===== src/rtl/psum_accum_wb.sv =====
// psum_accum_wb: accumulates acc_len signed group sums per output pixel on
// top of a bias, requantizes to int8 and writes each pixel through a
// valid/ready port with an auto-incrementing address.
// Optional build macro: PSUM_ROUND_EN (round-half-up before the right shift).
module psum_accum_wb #(
  parameter int IN_W   = 19,
  parameter int ACC_W  = 24,
  parameter int OUT_W  = 8,
  parameter int ADDR_W = 10
) (
  input  logic              clk,
  input  logic              rst,
  input  logic              start,
  input  logic [7:0]        acc_len,
  input  logic [ADDR_W-1:0] out_count,
  input  logic [ADDR_W-1:0] base_addr,
  input  logic [15:0]       bias,
  input  logic [3:0]        shift,
  input  logic              relu_on,
  input  logic              psum_valid,
  input  logic [IN_W-1:0]   psum_in,
  input  logic              wr_ready,
  output logic              wr_en,
  output logic [ADDR_W-1:0] wr_addr,
  output logic [OUT_W-1:0]  wr_data,
  output logic              busy,
  output logic              done,
  output logic              overrun
);

  typedef enum logic [1:0] {S_IDLE, S_RUN, S_FLUSH, S_DONE} state_t;

  state_t state, state_nx;

  logic [7:0]               len_m1;
  logic [ADDR_W-1:0]        cnt_q;
  logic [15:0]              bias_q;
  logic [3:0]               shift_q;
  logic                     relu_q;
  logic signed [ACC_W-1:0]  acc;
  logic [7:0]               beat;
  logic [ADDR_W-1:0]        pixel;

  logic                     fire, last, accept, layer_end;
  logic signed [ACC_W:0]    sum_full;
  logic signed [ACC_W-1:0]  sum_sat, pre_shift, shr;
  logic [ACC_W:0]           rnd;
  logic [OUT_W-1:0]         q_pix;

  function automatic logic signed [ACC_W-1:0] sat_acc(input logic signed [ACC_W:0] x);
    if (x[ACC_W] != x[ACC_W-1])
      sat_acc = x[ACC_W] ? {1'b1, {(ACC_W-1){1'b0}}} : {1'b0, {(ACC_W-1){1'b1}}};
    else
      sat_acc = x[ACC_W-1:0];
  endfunction

  assign fire      = (state == S_RUN) && psum_valid;
  assign last      = fire && (beat == len_m1);
  assign accept    = wr_en && wr_ready;
  assign layer_end = last && ((pixel + 1'b1) == cnt_q);
  assign busy      = (state != S_IDLE);
  assign done      = (state == S_DONE);

  // Saturating accumulate and requantize of the current beat
  always_comb begin
    rnd       = '0;
    sum_full  = {acc[ACC_W-1], acc} + {{(ACC_W+1-IN_W){psum_in[IN_W-1]}}, psum_in};
    sum_sat   = sat_acc(sum_full);
`ifdef PSUM_ROUND_EN
    if (shift_q != 4'd0) rnd = (ACC_W+1)'(1) << (shift_q - 4'd1);
    pre_shift = sat_acc({sum_sat[ACC_W-1], sum_sat} + rnd);
`else
    pre_shift = sum_sat;
`endif
    shr = pre_shift >>> shift_q;
    if (relu_q && shr[ACC_W-1]) shr = '0;
    if (shr[ACC_W-1:OUT_W-1] == {(ACC_W-OUT_W+1){shr[ACC_W-1]}})
      q_pix = shr[OUT_W-1:0];
    else
      q_pix = shr[ACC_W-1] ? {1'b1, {(OUT_W-1){1'b0}}} : {1'b0, {(OUT_W-1){1'b1}}};
  end

  // State register
  always_ff @(posedge clk or posedge rst) begin
    if (rst) state <= S_IDLE;
    else     state <= state_nx;
  end

  // Next-state logic; FLUSH leaves on the edge that accepts the final write
  always_comb begin
    state_nx = state;
    case (state)
      S_IDLE:  if (start) state_nx = (out_count == '0) ? S_DONE : S_RUN;
      S_RUN:   if (layer_end) state_nx = S_FLUSH;
      S_FLUSH: if (!wr_en || wr_ready) state_nx = S_DONE;
      S_DONE:  state_nx = S_IDLE;
      default: state_nx = S_IDLE;
    endcase
  end

  // Config latch, accumulator, counters and output register
  always_ff @(posedge clk or posedge rst) begin
    if (rst) begin
      len_m1  <= '0;
      cnt_q   <= '0;
      bias_q  <= '0;
      shift_q <= '0;
      relu_q  <= 1'b0;
      acc     <= '0;
      beat    <= '0;
      pixel   <= '0;
      wr_en   <= 1'b0;
      wr_addr <= '0;
      wr_data <= '0;
      overrun <= 1'b0;
    end else if (state == S_IDLE && start) begin
      len_m1  <= (acc_len == 8'd0) ? 8'd0 : acc_len - 8'd1;
      cnt_q   <= out_count;
      bias_q  <= bias;
      shift_q <= shift;
      relu_q  <= relu_on;
      acc     <= {{(ACC_W-16){bias[15]}}, bias};
      beat    <= '0;
      pixel   <= '0;
      wr_addr <= base_addr;
      overrun <= 1'b0;
    end else begin
      if (fire) begin
        if (last) begin
          acc   <= {{(ACC_W-16){bias_q[15]}}, bias_q};
          beat  <= '0;
          pixel <= pixel + 1'b1;
        end else begin
          acc   <= sum_sat;
          beat  <= beat + 8'd1;
        end
      end
      if (accept) wr_addr <= wr_addr + 1'b1;
      // A new pixel may load only into an empty register or one draining this edge
      if (last) begin
        if (!wr_en || accept) begin
          wr_en   <= 1'b1;
          wr_data <= q_pix;
        end else begin
          overrun <= 1'b1;
        end
      end else if (accept) begin
        wr_en <= 1'b0;
      end
    end
  end

endmodule


===== config.mk =====
export PLATFORM = asap7
export DESIGN_NAME = psum_accum_wb
export DESIGN_NICKNAME = d
export VERILOG_FILES = /design/src/rtl/psum_accum_wb.sv
export SDC_FILE = /design/constraint.sdc
export NUM_CORES = 1
export LEC_CHECK = 0
export BUFFER_PORTS_ARGS = -buffer_cell BUFx3_ASAP7_75t_R
export CAP_MARGIN = 20
export CORE_ASPECT_RATIO = 1.75
export CORE_MARGIN = 0.75
export CORE_UTILIZATION = 45
export CORNER = BC
export DETAILED_ROUTE_END_ITERATION = 7
export REMOVE_ABC_BUFFERS = 1
export SYNTH_ARGS = -nofsm -noshare
export SYNTH_HDL_FRONTEND = slang
export SYNTH_SLANG_ARGS = --single-unit

===== constraint.sdc =====
# times in ps, capacitances in fF
create_clock -name clk -period 1320 [get_ports clk]
set_input_delay 66 -clock clk [delete_from_list [all_inputs] [get_ports clk]]
set_output_delay 66 -clock clk [all_outputs]
set_load 0.5 [all_outputs]

# Word-level counts from Yosys, hierarchy flattened
# Index checks and enable logic that the tools add are counted.
[classes] muxes=28 n_shift=1 n_reduce_logical=22 add_sub_neg=5 eq_ne=12 n_bitwise=1
[op_table] operator="24-bit 2-to-1 mux" n=6
[op_table] operator="10-bit 2-to-1 mux" n=5
[op_table] operator="8-bit 2-to-1 mux" n=6
[op_table] operator="24-bit by 19-bit adder with 25-bit output" n=1
[op_table] operator="24-bit by 4-bit >>> shifter with 24-bit output" n=1
[op_table] operator="10-bit by 1-bit adder with 10-bit output (second input constant)" n=2
[op_table] operator="16-bit == test" n=1
[op_table] operator="10-bit == test" n=1
[op_table] operator="10-bit logical NOT" n=1
[op_table] operator="2-bit nonzero test" n=5
[op_table] operator="3-bit AND reduction" n=3
[op_table] operator="8-bit by 1-bit adder with 8-bit output (second input constant)" n=1
[op_table] operator="8-bit == test" n=1
[op_table] operator="8-bit logical NOT" n=1
[op_table] operator="2-bit 2-to-1 mux" n=4
[op_table] operator="2-bit inequality test (second input constant)" n=4
[op_table] operator="2-bit case mux with 4 select lines" n=1
[op_table] operator="8-bit by 1-bit subtractor with 8-bit output (second input constant)" n=1
[op_table] operator="1-bit logical AND" n=6
[op_table] operator="1-bit 2-to-1 mux" n=6
[op_table] operator="2-bit == test (second input constant)" n=2
[op_table] operator="2-bit AND reduction" n=2
[op_table] operator="2-bit by 1-bit == test with 1-bit output (second input constant)" n=1
[op_table] operator="2-bit logical NOT" n=1
[op_table] operator="other kinds (5)" n=6
[word_totals] in_bits=73 out_inout_bits=22 reg_bits=103 word_cells=82

# Longest topological paths before layout
# Gate-level depths: netlist (run 1).
[depth] word_depth=8 mapped_depth=25 depth_no_buf=22

# Least setup slack after synthesis (run 1)
# Ideal clock, no wire load.
[synth_path] kind="in2reg" start="in psum_in[7]" end="reg wr_data[1]" setup_slack_ps=693.6 required_ps=1305.2 path_buffers=3 cell_stages=24 arrival_time_ps=611.6 setup_time_ps=14.8 cell_sequence="BUFx3 -> XNOR2x2 -> AND2x2 -> AO32x1 -> AO211x2 -> AND3x2 -> OR3x1 -> AO21x1 -> OA21x2 -> FAx1 -> BUFx2 -> NAND2x1 -> AND3x1 -> AOI211x1 -> OA31x2 -> AND3x1 -> OR3x1 -> AND4x1 -> AO21x1 -> OA211x2 -> OR3x1 -> BUFx6f -> AOI21x1 -> OA31x2"
[synth_via] elab_chain_len=8 word_cells_on_any_way=10 classes_between="1 x add/sub; 2 x eq/ne; 1 x shift; 5 x mux; 1 x reduce/logical"
[synth_lines] element="start: declaration" line="21" rtl="input logic [IN_W-1:0] psum_in,"
[synth_lines] element="24-bit by 19-bit adder with 25-bit output (*)" line="67" rtl="sum_full = {acc[ACC_W-1], acc} + {{(ACC_W+1-IN_W){psum_in[IN_W-1]}}, psum_in};"
[synth_lines] element="24-bit 2-to-1 mux / 1-bit inequality test (equally long branches)" line="52, 51"
[synth_lines] element="24-bit 2-to-1 mux (*)" line="51" rtl="if (x[ACC_W] != x[ACC_W-1])"
[synth_lines] element="24-bit by 4-bit >>> shifter with 24-bit output (*)" line="75" rtl="shr = pre_shift >>> shift_q;"
[synth_lines] element="1-bit logical AND" line="76" rtl="if (relu_q && shr[ACC_W-1]) shr = '0;"
[synth_lines] element="24-bit 2-to-1 mux (*)" line="76"
[synth_lines] element="16-bit == test / 8-bit 2-to-1 mux (equally long branches)" line="77, 80"
[synth_lines] element="8-bit 2-to-1 mux (*)" line="77" rtl="if (shr[ACC_W-1:OUT_W-1] == {(ACC_W-OUT_W+1){shr[ACC_W-1]}})"
[synth_lines] element="end signal: assignment" line="143" rtl="wr_data <= q_pix;"
[synth_lines] element="end: declaration" line="25" rtl="output logic [OUT_W-1:0] wr_data,"
# Mark *: on every way between the ends. The rest lies on a longest branch, timed or not.
# A chain may end at the register's enable or synchronous reset.

# Worst setup path in the final report (run 1)
[layout_path] start="reg acc[18]" end="reg wr_data[1]"
[layout_via] elab_chain_len=8 word_cells_on_any_way=10 classes_between="1 x add/sub; 2 x eq/ne; 1 x shift; 5 x mux; 1 x reduce/logical"
[layout_lines] element="start: declaration" line="40" rtl="logic signed [ACC_W-1:0] acc;"
[layout_lines] element="start signal: assignment" line="122" rtl="acc <= {{(ACC_W-16){bias[15]}}, bias};"
[layout_lines] element="start signal: assignment" line="130" rtl="acc <= {{(ACC_W-16){bias_q[15]}}, bias_q};"
[layout_lines] element="start signal: assignment" line="134" rtl="acc <= sum_sat;"
[layout_lines] element="24-bit by 19-bit adder with 25-bit output (*)" line="67"
[layout_lines] element="24-bit 2-to-1 mux / 1-bit inequality test (equally long branches)" line="52, 51"
[layout_lines] element="24-bit 2-to-1 mux (*)" line="51"
[layout_lines] element="24-bit by 4-bit >>> shifter with 24-bit output (*)" line="75"
[layout_lines] element="1-bit logical AND" line="76"
[layout_lines] element="24-bit 2-to-1 mux (*)" line="76"
[layout_lines] element="16-bit == test / 8-bit 2-to-1 mux (equally long branches)" line="77, 80"
[layout_lines] element="8-bit 2-to-1 mux (*)" line="77"
# Marks and branches as above.

==> out/results.txt, run 1 <==
Status: completed
Final Skew: 3.66 ps
Share of post-route cells with drive strength above 1: 35.3%
Warnings, synthesis: 1
DR vias/cell: 7.68
Mapped Area: 145 µm²
DR WL M4: 187 µm
CP required: 1351 ps
Crit Path Class: reg -> reg
# nets final: 1368
Post-route M2 wirelength: 1.18 mm
HPWL Detailed: 2.80 mm
Fin Setup TNS: 0 ps
Max-cap violations: 0
Fin crit period: 681 ps
Biggest area consumer among synthesized cells: DFFASRHQNx1
Placed cell areas: 159 µm²
RSZ-0062 raised after global routing: false
Most area-consuming cells after synthesis: DFFASRHQNx1, NAND2x1, OA21x2
Final Cycle Share: 51.6%
Top FF cell, synth: DFFASRHQNx1
Worst setup path startpoint: acc[18]
Clk sinks: 103
Worst path arrival time: 712 ps
Post-route cell area: 161 µm²
Syn Area/Cell: 0.127 µm²
Register area: 39.0 µm²
Worst Hold Class: in -> reg
Number of diodes: 0
Slew Limit Fails: 0
Slew HR: 41.2%
Die Y: 25.3 µm
First-pass GRT wire length: 5.41 mm
Die ar.: 381 µm²
Setup Buffers After CTS: 0
Clock slew at reported path FFs: 15 ps
Post-cts sizing count: 0
Critical Path Start Type: register
Final hold slack: 28.9 ps
Top Ports: 95
Largest net degree at the start of global routing: 55
Hold Fails Final Rpt: 0
Clock latency on the worst-skew pair: 45 ps
CP endpoint kind: register
Post-layout util: 50.5%
Synth cell types: 46
Vias in the first global route: 10400
FFs w/ async S/R, synth: 100%
Pwr Total: 1.31 mW
Fmax: 1470 MHz
Flops & latches, synth: 103
Reg2reg start: acc[18]
Power Dens Cells: 8160 nW/µm²
# DRC: 0
Mapped Cells: 1142
Setup-failing EPs final: 0
Die width: 15.1 µm
Multi-input gate area: 96.7 µm²
Lkg Pwr: 91.4 nW
Total core area: 318 µm²
GP Congestion: 0.584
1st-iter DRT viols: 312
Global Route Usage Sum: 11.3%
M3 wire length: 2.10 mm
CTS buffer count: 9
Effective utilization at floorplan: 45.6%
Row count: 87
Seq/Total Area, Yosys: 26.9%
Total grt overflow: 0
Post-DRT Antenna Nets: 0
Worst Path Max Fanout: 22
Drt first pass iters: 4
CTS max path bufs: 2
# fillers: 1773
Post-synth top area share: 26.9%
H-tree levels: 3
Avg WL per Cell: 2.43 µm
Routed WL: 3.57 mm
Clk root buf: BUFx8
TritonCTS clock tree: built
Buffers on Ports: 94
Cts hold-fix bufs: 0
Hold path startpoint: acc_len[0]
Area Growth Syn to Fin: 10.9%
Slew @ Worst Pin: 188 ps
Via count: 11300
VDD IR-drop max: 0.00239 V
-- path summary, 6_finish.rpt --
kind,to,slack [ps],cells past startpoint
worst min register to register,len_m1[3],39,1
min in group asynchronous,acc[16],54,2
worst min-delay path,len_m1[0],29,2
worst max register to register,wr_data[1],639,22
worst max-delay path,wr_data[1],639,22
max in group asynchronous,wr_data[6],1135,3
-- synthesized netlist by cell type, types with 3 or more instances --
cell,n
AND2x2,58
AND3x1,57
AND4x1,30
AO211x2,8
AO21x1,89
AO221x1,13
AO22x1,12
AO31x2,8
AO32x1,20
AOI211x1,3
AOI21x1,21
AOI221x1,8
AOI22x1,6
BUFx2,60
BUFx6f,3
DFFASRHQNx1,103
INVx1,99
NAND2x1,98
NAND3x1,5
NOR2x1,42
NOR3x1,4
OA211x2,44
OA21x2,78
OA22x2,6
OA31x2,18
OAI21x1,39
OAI22x1,7
OR2x2,45
OR3x1,56
OR4x1,14
OR5x1,5
XNOR2x2,47
XOR2x2,15
-- flip-flops by register name, indices dropped and copies added, names as in the netlist, 2 cells and up --
name / count
wr_data: 8
acc: 24
state: 2
bias_q: 16
shift_q: 4
len_m1: 8
cnt_q: 10
wr_addr: 10
beat: 8
pixel: 10
-- worst max-delay path: stages (launching register included) --
cell         delay [ps]
DFFASRHQNx1          63
XNOR2x1              35
AND2x4               23
AND4x1               25
OR5x1                18
AND3x1               32
OR3x1                17
AO21x1               13
OA21x2               17
FAx1                 13
BUFx3                31
NAND2x1              72
AND3x1               34
AOI211x1             14
OA31x2               28
AND3x1               20
OR3x1                32
AND4x1               18
AO21x1               15
OA211x2              26
OR3x1                35
AOI21x1              33
OA31x2               30
-- layout by cell type, fill, tap and decap left out, types with 45 or more instances in the layout --
cell type,count
OR3x1,56
AO21x1,89
AND3x1,57
AND2x2,58
DFFASRHQNx1,103
OR2x2,45
INVx1,98
BUFx3,103
TIEHIx1,103
OA21x2,78
XNOR2x2,47
NAND2x1,97
-- kinds of logic after synthesis --
logic type	share of synthesized area, %
AOI/OAI and AO/OA	32.4
xor gates and xnor gates	7.09
adders and majority gates	0.462
buffers and inverters	6.42
DFF	26.9
other	0.0301
and+or+nand+nor	26.7
-- final cells by class --
| class | count | share of cell area (%) |
|---|---|---|
| inverters | 99 | 2.70 |
| flip-flops and latches | 103 | 24.3 |
| tie cells | 103 | 2.80 |
| clock buffers | 10 | 1.12 |
| repair buffers | 103 | 5.60 |
| well taps | 174 | 3.15 |
| clock inverters | 4 | 0.218 |
| multi-input cells | 874 | 60.1 |
-- routing by layer --
layer / track usage [%] / part of all wire, %
M6: 0 / 0
M3: 27.7 / 59
M4: 1.97 / 5.2
M2: 21.3 / 33
M7: 0 / 0
M5: 3.05 / 3.0
-- stage by stage --
stage / setup slack, ps / instances
finish: 639 / 1470
global route: 622 / 1470
CTS: 650 / 1470
detailed placement: 625 / 1456
floorplan: 513 / 1179
global placement: 628 / 1456
-- where the power goes --
group	switching, mW	internal [mW]
Combinational	0.512	0.482
Clock	0.0432	0.0380
Sequential	0.0557	0.181
Total	0.611	0.702
Power figures use the tool's default switching activity.
==> run 2, diff against run 1 <==
- ABC_AREA: default -> 1
- clock period: 1320 -> 690 ps (I/O delays scaled with it)
==> run 2 against run 1 <==
Net effect: area after synthesis grew 0.27%; sequential power is 82% higher; worst setup slack worse by 570 ps; utilization increased by 1.0 points; fmax grew 10%.
==> out/results.txt, run 2 <==
Total grt overflow: 0 (unchanged)
Cell mode on critical path: NAND2x1
Slew HR: 31.3% (-9.9 points)
Global Route Usage Sum: 10.7% (-0.61 points)
Post-synth top area share: 26.8% (-0.073 points)
Synth cell types: 46 (unchanged)
Post-route M2 wirelength: 1.09 mm (-7.9%)
Final hold slack: 1.27 ps (-27.6 ps)
# nets final: 1473 (+7.7%)
Synth cell count leaders: INVx1, AO21x1, NAND2x1
Worst setup path startpoint: acc[7]
Crit Path Class: reg -> reg
Hold path startpoint: base_addr[7]
Fin Setup TNS: 0 ps (unchanged)
Slew @ Worst Pin: 220 ps (+31.6 ps)
Peak per-stage delay on the critical path: 73 ps (about the same)
# DRC: 0 (unchanged)
Fin crit period: 618 ps (-62.5 ps)
Worst Setup Slack, final: 71.9 ps (-567 ps)
# fillers: 1789 (+0.90%)
Vias in the first global route: 10200 (-1.4%)
Syn Area/Cell: 0.120 µm² (-5.8%)
Cts hold-fix bufs: 18 (+18)
Fmax: 1620 MHz (+10%)
Commonest non-fill, non-tap cell in the layout: INVx1
GP Congestion: 0.597 (+2.1%)
Via count: 10600 (-6.5%)
Area Growth Syn to Fin: 12.8%
Top-count cell post-synth: INVx1
DR vias/cell: 6.70 (-13%)
Number of diodes: 0 (unchanged)
Share of post-route cells with drive strength above 1: 24.1% (-11 points)
Slew Limit Fails: 0 (unchanged)
TritonCTS clock tree: built
Post-layout util: 51.5% (+1.0 points)
DR WL M4: 158 µm (-16%)
Worst Path Max Fanout: 15 (-32%)
Drt first pass iters: 4 (unchanged)
RSZ-0062 raised after global routing: false
Final Cycle Share: 89.6% (+38 points)
VDD IR-drop max: 0.00353 V (+48%)
DP Worst Slack: 74.6 ps (-550 ps)
CP required: 723 ps (-628 ps)
Regs by FF count: acc x24, bias_q x16
Power Dens Cells: 16600 nW/µm² (+100%)
Post-DRT Antenna Nets: 0 (unchanged)
Pwr Total: 2.72 mW (+110%)
H-tree levels: 3 (unchanged)
Biggest area consumer among synthesized cells: DFFASRHQNx1
Flops & latches, synth: 103 (unchanged)
Routed WL: 3.29 mm (-7.8%)
Post-cts sizing count: 0 (unchanged)
Seq/Total Area, Yosys: 26.8% (-0.073 points)
Effective utilization at floorplan: 45.7% (+0.12 points)
Hold Fails Final Rpt: 0 (unchanged)
Top Ports: 95 (unchanged)
Dpl cells: 1543 (+6.0%)
Status: completed
Placed cell areas: 160 µm² (+0.74%)
First-pass GRT wire length: 5.15 mm (-4.9%)
Clock latency on the worst-skew pair: 47 ps (+2 ps)
CP endpoint kind: register
Critical Path Start Type: register
1st-iter DRT viols: 131 (-58%)
Die ar.: 382 µm² (+0.24%)
Lkg Pwr: 86.5 nW (-5.4%)
Setup Buffers After CTS: 0 (unchanged)
M3 wire length: 1.97 mm (-6.1%)
Die Y: 25.3 µm (+0.12%)
Worst Hold Class: in -> reg
CTS max path bufs: 2 (unchanged)
Largest net degree at the start of global routing: 78 (+42%)
CTS buffer count: 9 (unchanged)
Most area-consuming cells after synthesis: DFFASRHQNx1, AOI21x1, AO21x1
Avg WL per Cell: 2.09 µm (-14%)
Final Skew: 4.59 ps (+0.924 ps)
Total core area: 318 µm² (unchanged)
Mapped Area: 145 µm² (+0.27%)
Post-route cell area: 164 µm² (+2.0%)
Most frequent cells in the layout: INVx1, AO21x1, NAND2x1
Row count: 87 (unchanged)
Buffers on Ports: 94 (unchanged)
Warnings, synthesis: 1 (unchanged)
Largest register by flop count: acc
Reg2reg start: acc[7]
Cell Count, Final, Fillers Out: 1577 (+7.3%)
HPWL Detailed: 2.63 mm (-5.9%)
FFs w/ async S/R, synth: 100% (unchanged)
Mapped Cells: 1216 (+6.5%)
Clk root buf: BUFx8
Worst path arrival time: 652 ps (-60 ps)
Die width: 15.1 µm (+0.12%)
Worst path slowest cell: FAx1
Setup-failing EPs final: 0 (unchanged)
Clock slew at reported path FFs: 17 ps (about the same)
Top FF cell, synth: DFFASRHQNx1
Max-cap violations: 0 (unchanged)
Clk sinks: 103 (unchanged)
Number of flip-flops in the largest register: 24 (unchanged)
-- run 2: cell types whose count changed in the layout (fill, tap and decap cells not counted), sizes merged, moves of 21 or more --
cell,change
INV,+96
NOR2,+95
AOI21,+79
OAI21,+57
OR3,-55
OA21,-45
OR2,-43
AO21,+41
OA211,-41
NAND2,+34
AND4,-29
XOR2,+29
XNOR2,-25
AND2,-21
-- run 2: worst paths after layout --
| path | to | slack (ps) | depth (start not counted) |
|---|---|---|---|
| max in group asynchronous | acc[22] | 567 | 3 |
| worst max-delay path | wr_data[4] | 72 | 28 |
| worst min register to register | wr_addr[8] | 41 | 1 |
| min in group asynchronous | cnt_q[2] | 4 | 2 |
| worst max register to register | wr_data[4] | 72 | 28 |
| worst min-delay path | wr_addr[7] | 1 | 3 |
-- run 2: kinds of logic after synthesis --
logic type / share of synthesized area, %
simple gates: 25.5
buf+inv: 9.11
fa+ha+maj: 0.461
compound gates: 30.5
flops: 26.8
xor+xnor: 7.53
other cells: 0.0301
-- run 2: critical path: cells and delay by family, from the launching register on --
kind / cells / cell delay [ps]
AOI/OAI and AO/OA: 12 / 218
adders and majority gates: 1 / 73
buffers and inverters: 4 / 85
DFF: 1 / 53
and+or+nand+nor: 11 / 166
-- run 2: report_power, final --
| group | switching, mW | leakage [nW] | internal, mW |
|---|---|---|---|
| logic | 1.26 | 72.7 | 0.853 |
| clock network | 0.0938 | 2.16 | 0.0769 |
| registers | 0.0877 | 11.6 | 0.344 |
| total | 1.45 | 86.5 | 1.27 |
-- run 2: area by class of cell --
cell class	instances	area, µm²	share of cell area (%)
timing repair buffer	123	10.6	6.43
sequential	103	39.0	23.8
clock buffer	10	1.81	1.10
clock inverter	6	1.06	0.649
inverter	195	8.88	5.41
tie	103	4.51	2.75
tap	174	5.07	3.09
multi-input combinational	863	93.2	56.8
-- run 2: per-layer routing --
layer	share of wire (%)	GRT usage, %
M2	33	19.6
M3	60	26.7
M4	4.8	2.23
M5	2.4	2.36
M6	0	0
M7	0	0
==> run 3, diff against run 2 <==
- CORE_MARGIN: 0.75 -> default
==> run 3 against run 2 <==
Net effect: power rose by 0.20%; sequential cell count stayed put; cell count unchanged; critical path depth is the same.
==> out/results.txt, run 3 (synthesis gave the netlist of run 2 again) <==
Fmax: 1620 MHz (about the same)
Post-layout util: 51.5% (about the same)
Buffers on Ports: 94 (unchanged)
Fin Setup TNS: 0 ps (unchanged)
Die ar.: 402 µm² (+5.4%)
Clk root buf: BUFx8
RSZ-0062 raised after global routing: false
Worst Path Max Fanout: 15 (unchanged)
Share of post-route cells with drive strength above 1: 24.1% (unchanged)
Critical Path Start Type: register
Worst r2r path cells: 28 (unchanged)
H-tree levels: 3 (unchanged)
Final Skew: 3.81 ps (-0.781 ps)
Slew Limit Fails: 0 (unchanged)
Worst Hold Depth: 2 (-1)
Worst path slowest cell: FAx1
Max-cap violations: 0 (unchanged)
# DRC: 0 (unchanged)
Slew @ Worst Pin: 206 ps (-13.8 ps)
DR vias/cell: 6.66 (-0.50%)
Peak per-stage delay on the critical path: 69 ps (-3 ps)
Commonest non-fill, non-tap cell in the layout: INVx1
Regs by FF count: acc x24, bias_q x16
Worst Hold Class: in -> reg
First-pass GRT wire length: 5.21 mm (+1.2%)
Lkg Pwr: 86.4 nW (-0.11%)
# nets final: 1473 (unchanged)
CTS max path bufs: 2 (unchanged)
Hold path startpoint: bias[15]
Clk sinks: 103 (unchanged)
Number of diodes: 0 (unchanged)
Fin crit period: 618 ps (+0.0293 ps)
Final Cycle Share: 89.6% (about the same)
CTS buffer count: 9 (unchanged)
Cell mode on critical path: NAND2x1
Area Growth Syn to Fin: 12.7% (about the same)
TritonCTS clock tree: built
Die Y: 25.8 µm (+2.0%)
Via count: 10500 (-0.50%)
R2R Path End: wr_data[0]
Effective utilization at floorplan: 45.7% (unchanged)
Slew HR: 35.7% (+4.3 points)
Vias in the first global route: 10200 (+0.39%)
Most frequent cells in the layout: INVx1, AO21x1, NAND2x1
Post-DRT Antenna Nets: 0 (unchanged)
VDD IR-drop max: 0.00383 V (+8.5%)
Status: completed
1st-iter DRT viols: 228 (+74%)
Clock slew at reported path FFs: 16 ps (about the same)
GP Congestion: 0.583 (-2.3%)
Drt first pass iters: 3 (-1)
Largest net degree at the start of global routing: 58 (-26%)
Clock latency on the worst-skew pair: 46 ps (about the same)
HPWL Detailed: 2.67 mm (+1.4%)
CP endpoint kind: register
Hold path endpoint: bias_q[15]
Avg WL per Cell: 2.10 µm (+0.82%)
Setup-failing EPs final: 0 (unchanged)
Crit Path Class: reg -> reg
Routed WL: 3.32 mm (+0.82%)
Die width: 15.6 µm (+3.3%)
Total grt overflow: 0 (unchanged)
Row count: 87 (unchanged)
Top Ports: 95 (unchanged)
Total core area: 318 µm² (unchanged)
CP required: 721 ps (-3 ps)
Worst path arrival time: 649 ps (-3 ps)
Global Route Usage Sum: 10.3% (-0.44 points)
Reg2reg start: acc[7]
Hold Fails Final Rpt: 0 (unchanged)
Power Dens Cells: 16600 nW/µm² (+0.24%)
Reg2reg setup slack: 72 ps (about the same)
Number of flip-flops in the largest register: 24 (unchanged)
Largest register by flop count: acc
Setup Buffers After CTS: 0 (unchanged)
-- run 3: critical path: cells and delay by family (launching register included) --
| kind | cells | cell delay (ps) |
|---|---|---|
| flops | 1 | 53 |
| compound gates | 12 | 218 |
| fa+ha+maj | 1 | 69 |
| buf+inv | 4 | 86 |
| simple gates | 11 | 165 |
-- run 3: through the flow --
stage / setup slack [ps] / power (mW) / cell area [µm²] / cells / hold WS, ps
after CTS: 74.5 / 2.73 / 164 / 1577 / 0.878
after global placement: 84.2 / 2.55 / 160 / 1542 / 39.7
after detailed placement: 76.5 / 2.56 / 160 / 1542 / 39.8
final: 71.8 / 2.72 / 164 / 1577 / 3.29
after global routing: 48.9 / 2.83 / 164 / 1577 / 1.70
after floorplan: 50.2 / 2.30 / 146 / 1264 / 37.4
-- run 3: how the worst max path moves through the flow --
stage,to,slack (ps),start
finish,wr_data[0],72,acc[7]
CTS,wr_data[5],74,acc[7]
global route,wr_data[2],49,acc[7]
detailed placement,wr_data[5],77,acc[7]
floorplan,wr_data[0],50,acc[7]
global placement,wr_data[3],84,acc[7]
-- run 3: cell type report --
| cell class | count | area (µm²) |
|---|---|---|
| inverters | 195 | 8.88 |
| clock buffers | 10 | 1.81 |
| tie cells | 103 | 4.51 |
| fillers | 1856 | 154 |
| flip-flops and latches | 103 | 39.0 |
| well taps | 174 | 5.07 |
| repair buffers | 123 | 10.5 |
| multi-input cells | 863 | 93.2 |
| clock inverters | 6 | 1.06 |
-- run 3: repair_timing --
action,in CTS,in global routing
hold endpoints to repair,19,0
resized for setup,0,0
hold buffers,19,0
-- run 3: report_power, final --
part           switching [mW]  total (mW)  internal [mW]
Sequential              0.100       0.444          0.344
Clock                  0.0926       0.170         0.0770
Combinational            1.25        2.11          0.857
Total                    1.45        2.72           1.28
-- run 3: metal layers --
metal	vias up	track usage (%)	routed length (µm)	part of all wire, %
M1	4215	-	-	-
M2	5919	18.3	1080	33
M3	314	25.6	1990	60
M4	62	2.42	160	4.8
M5	0	2.57	87	2.6
M6	0	0	0	0
M7	-	0	0	0
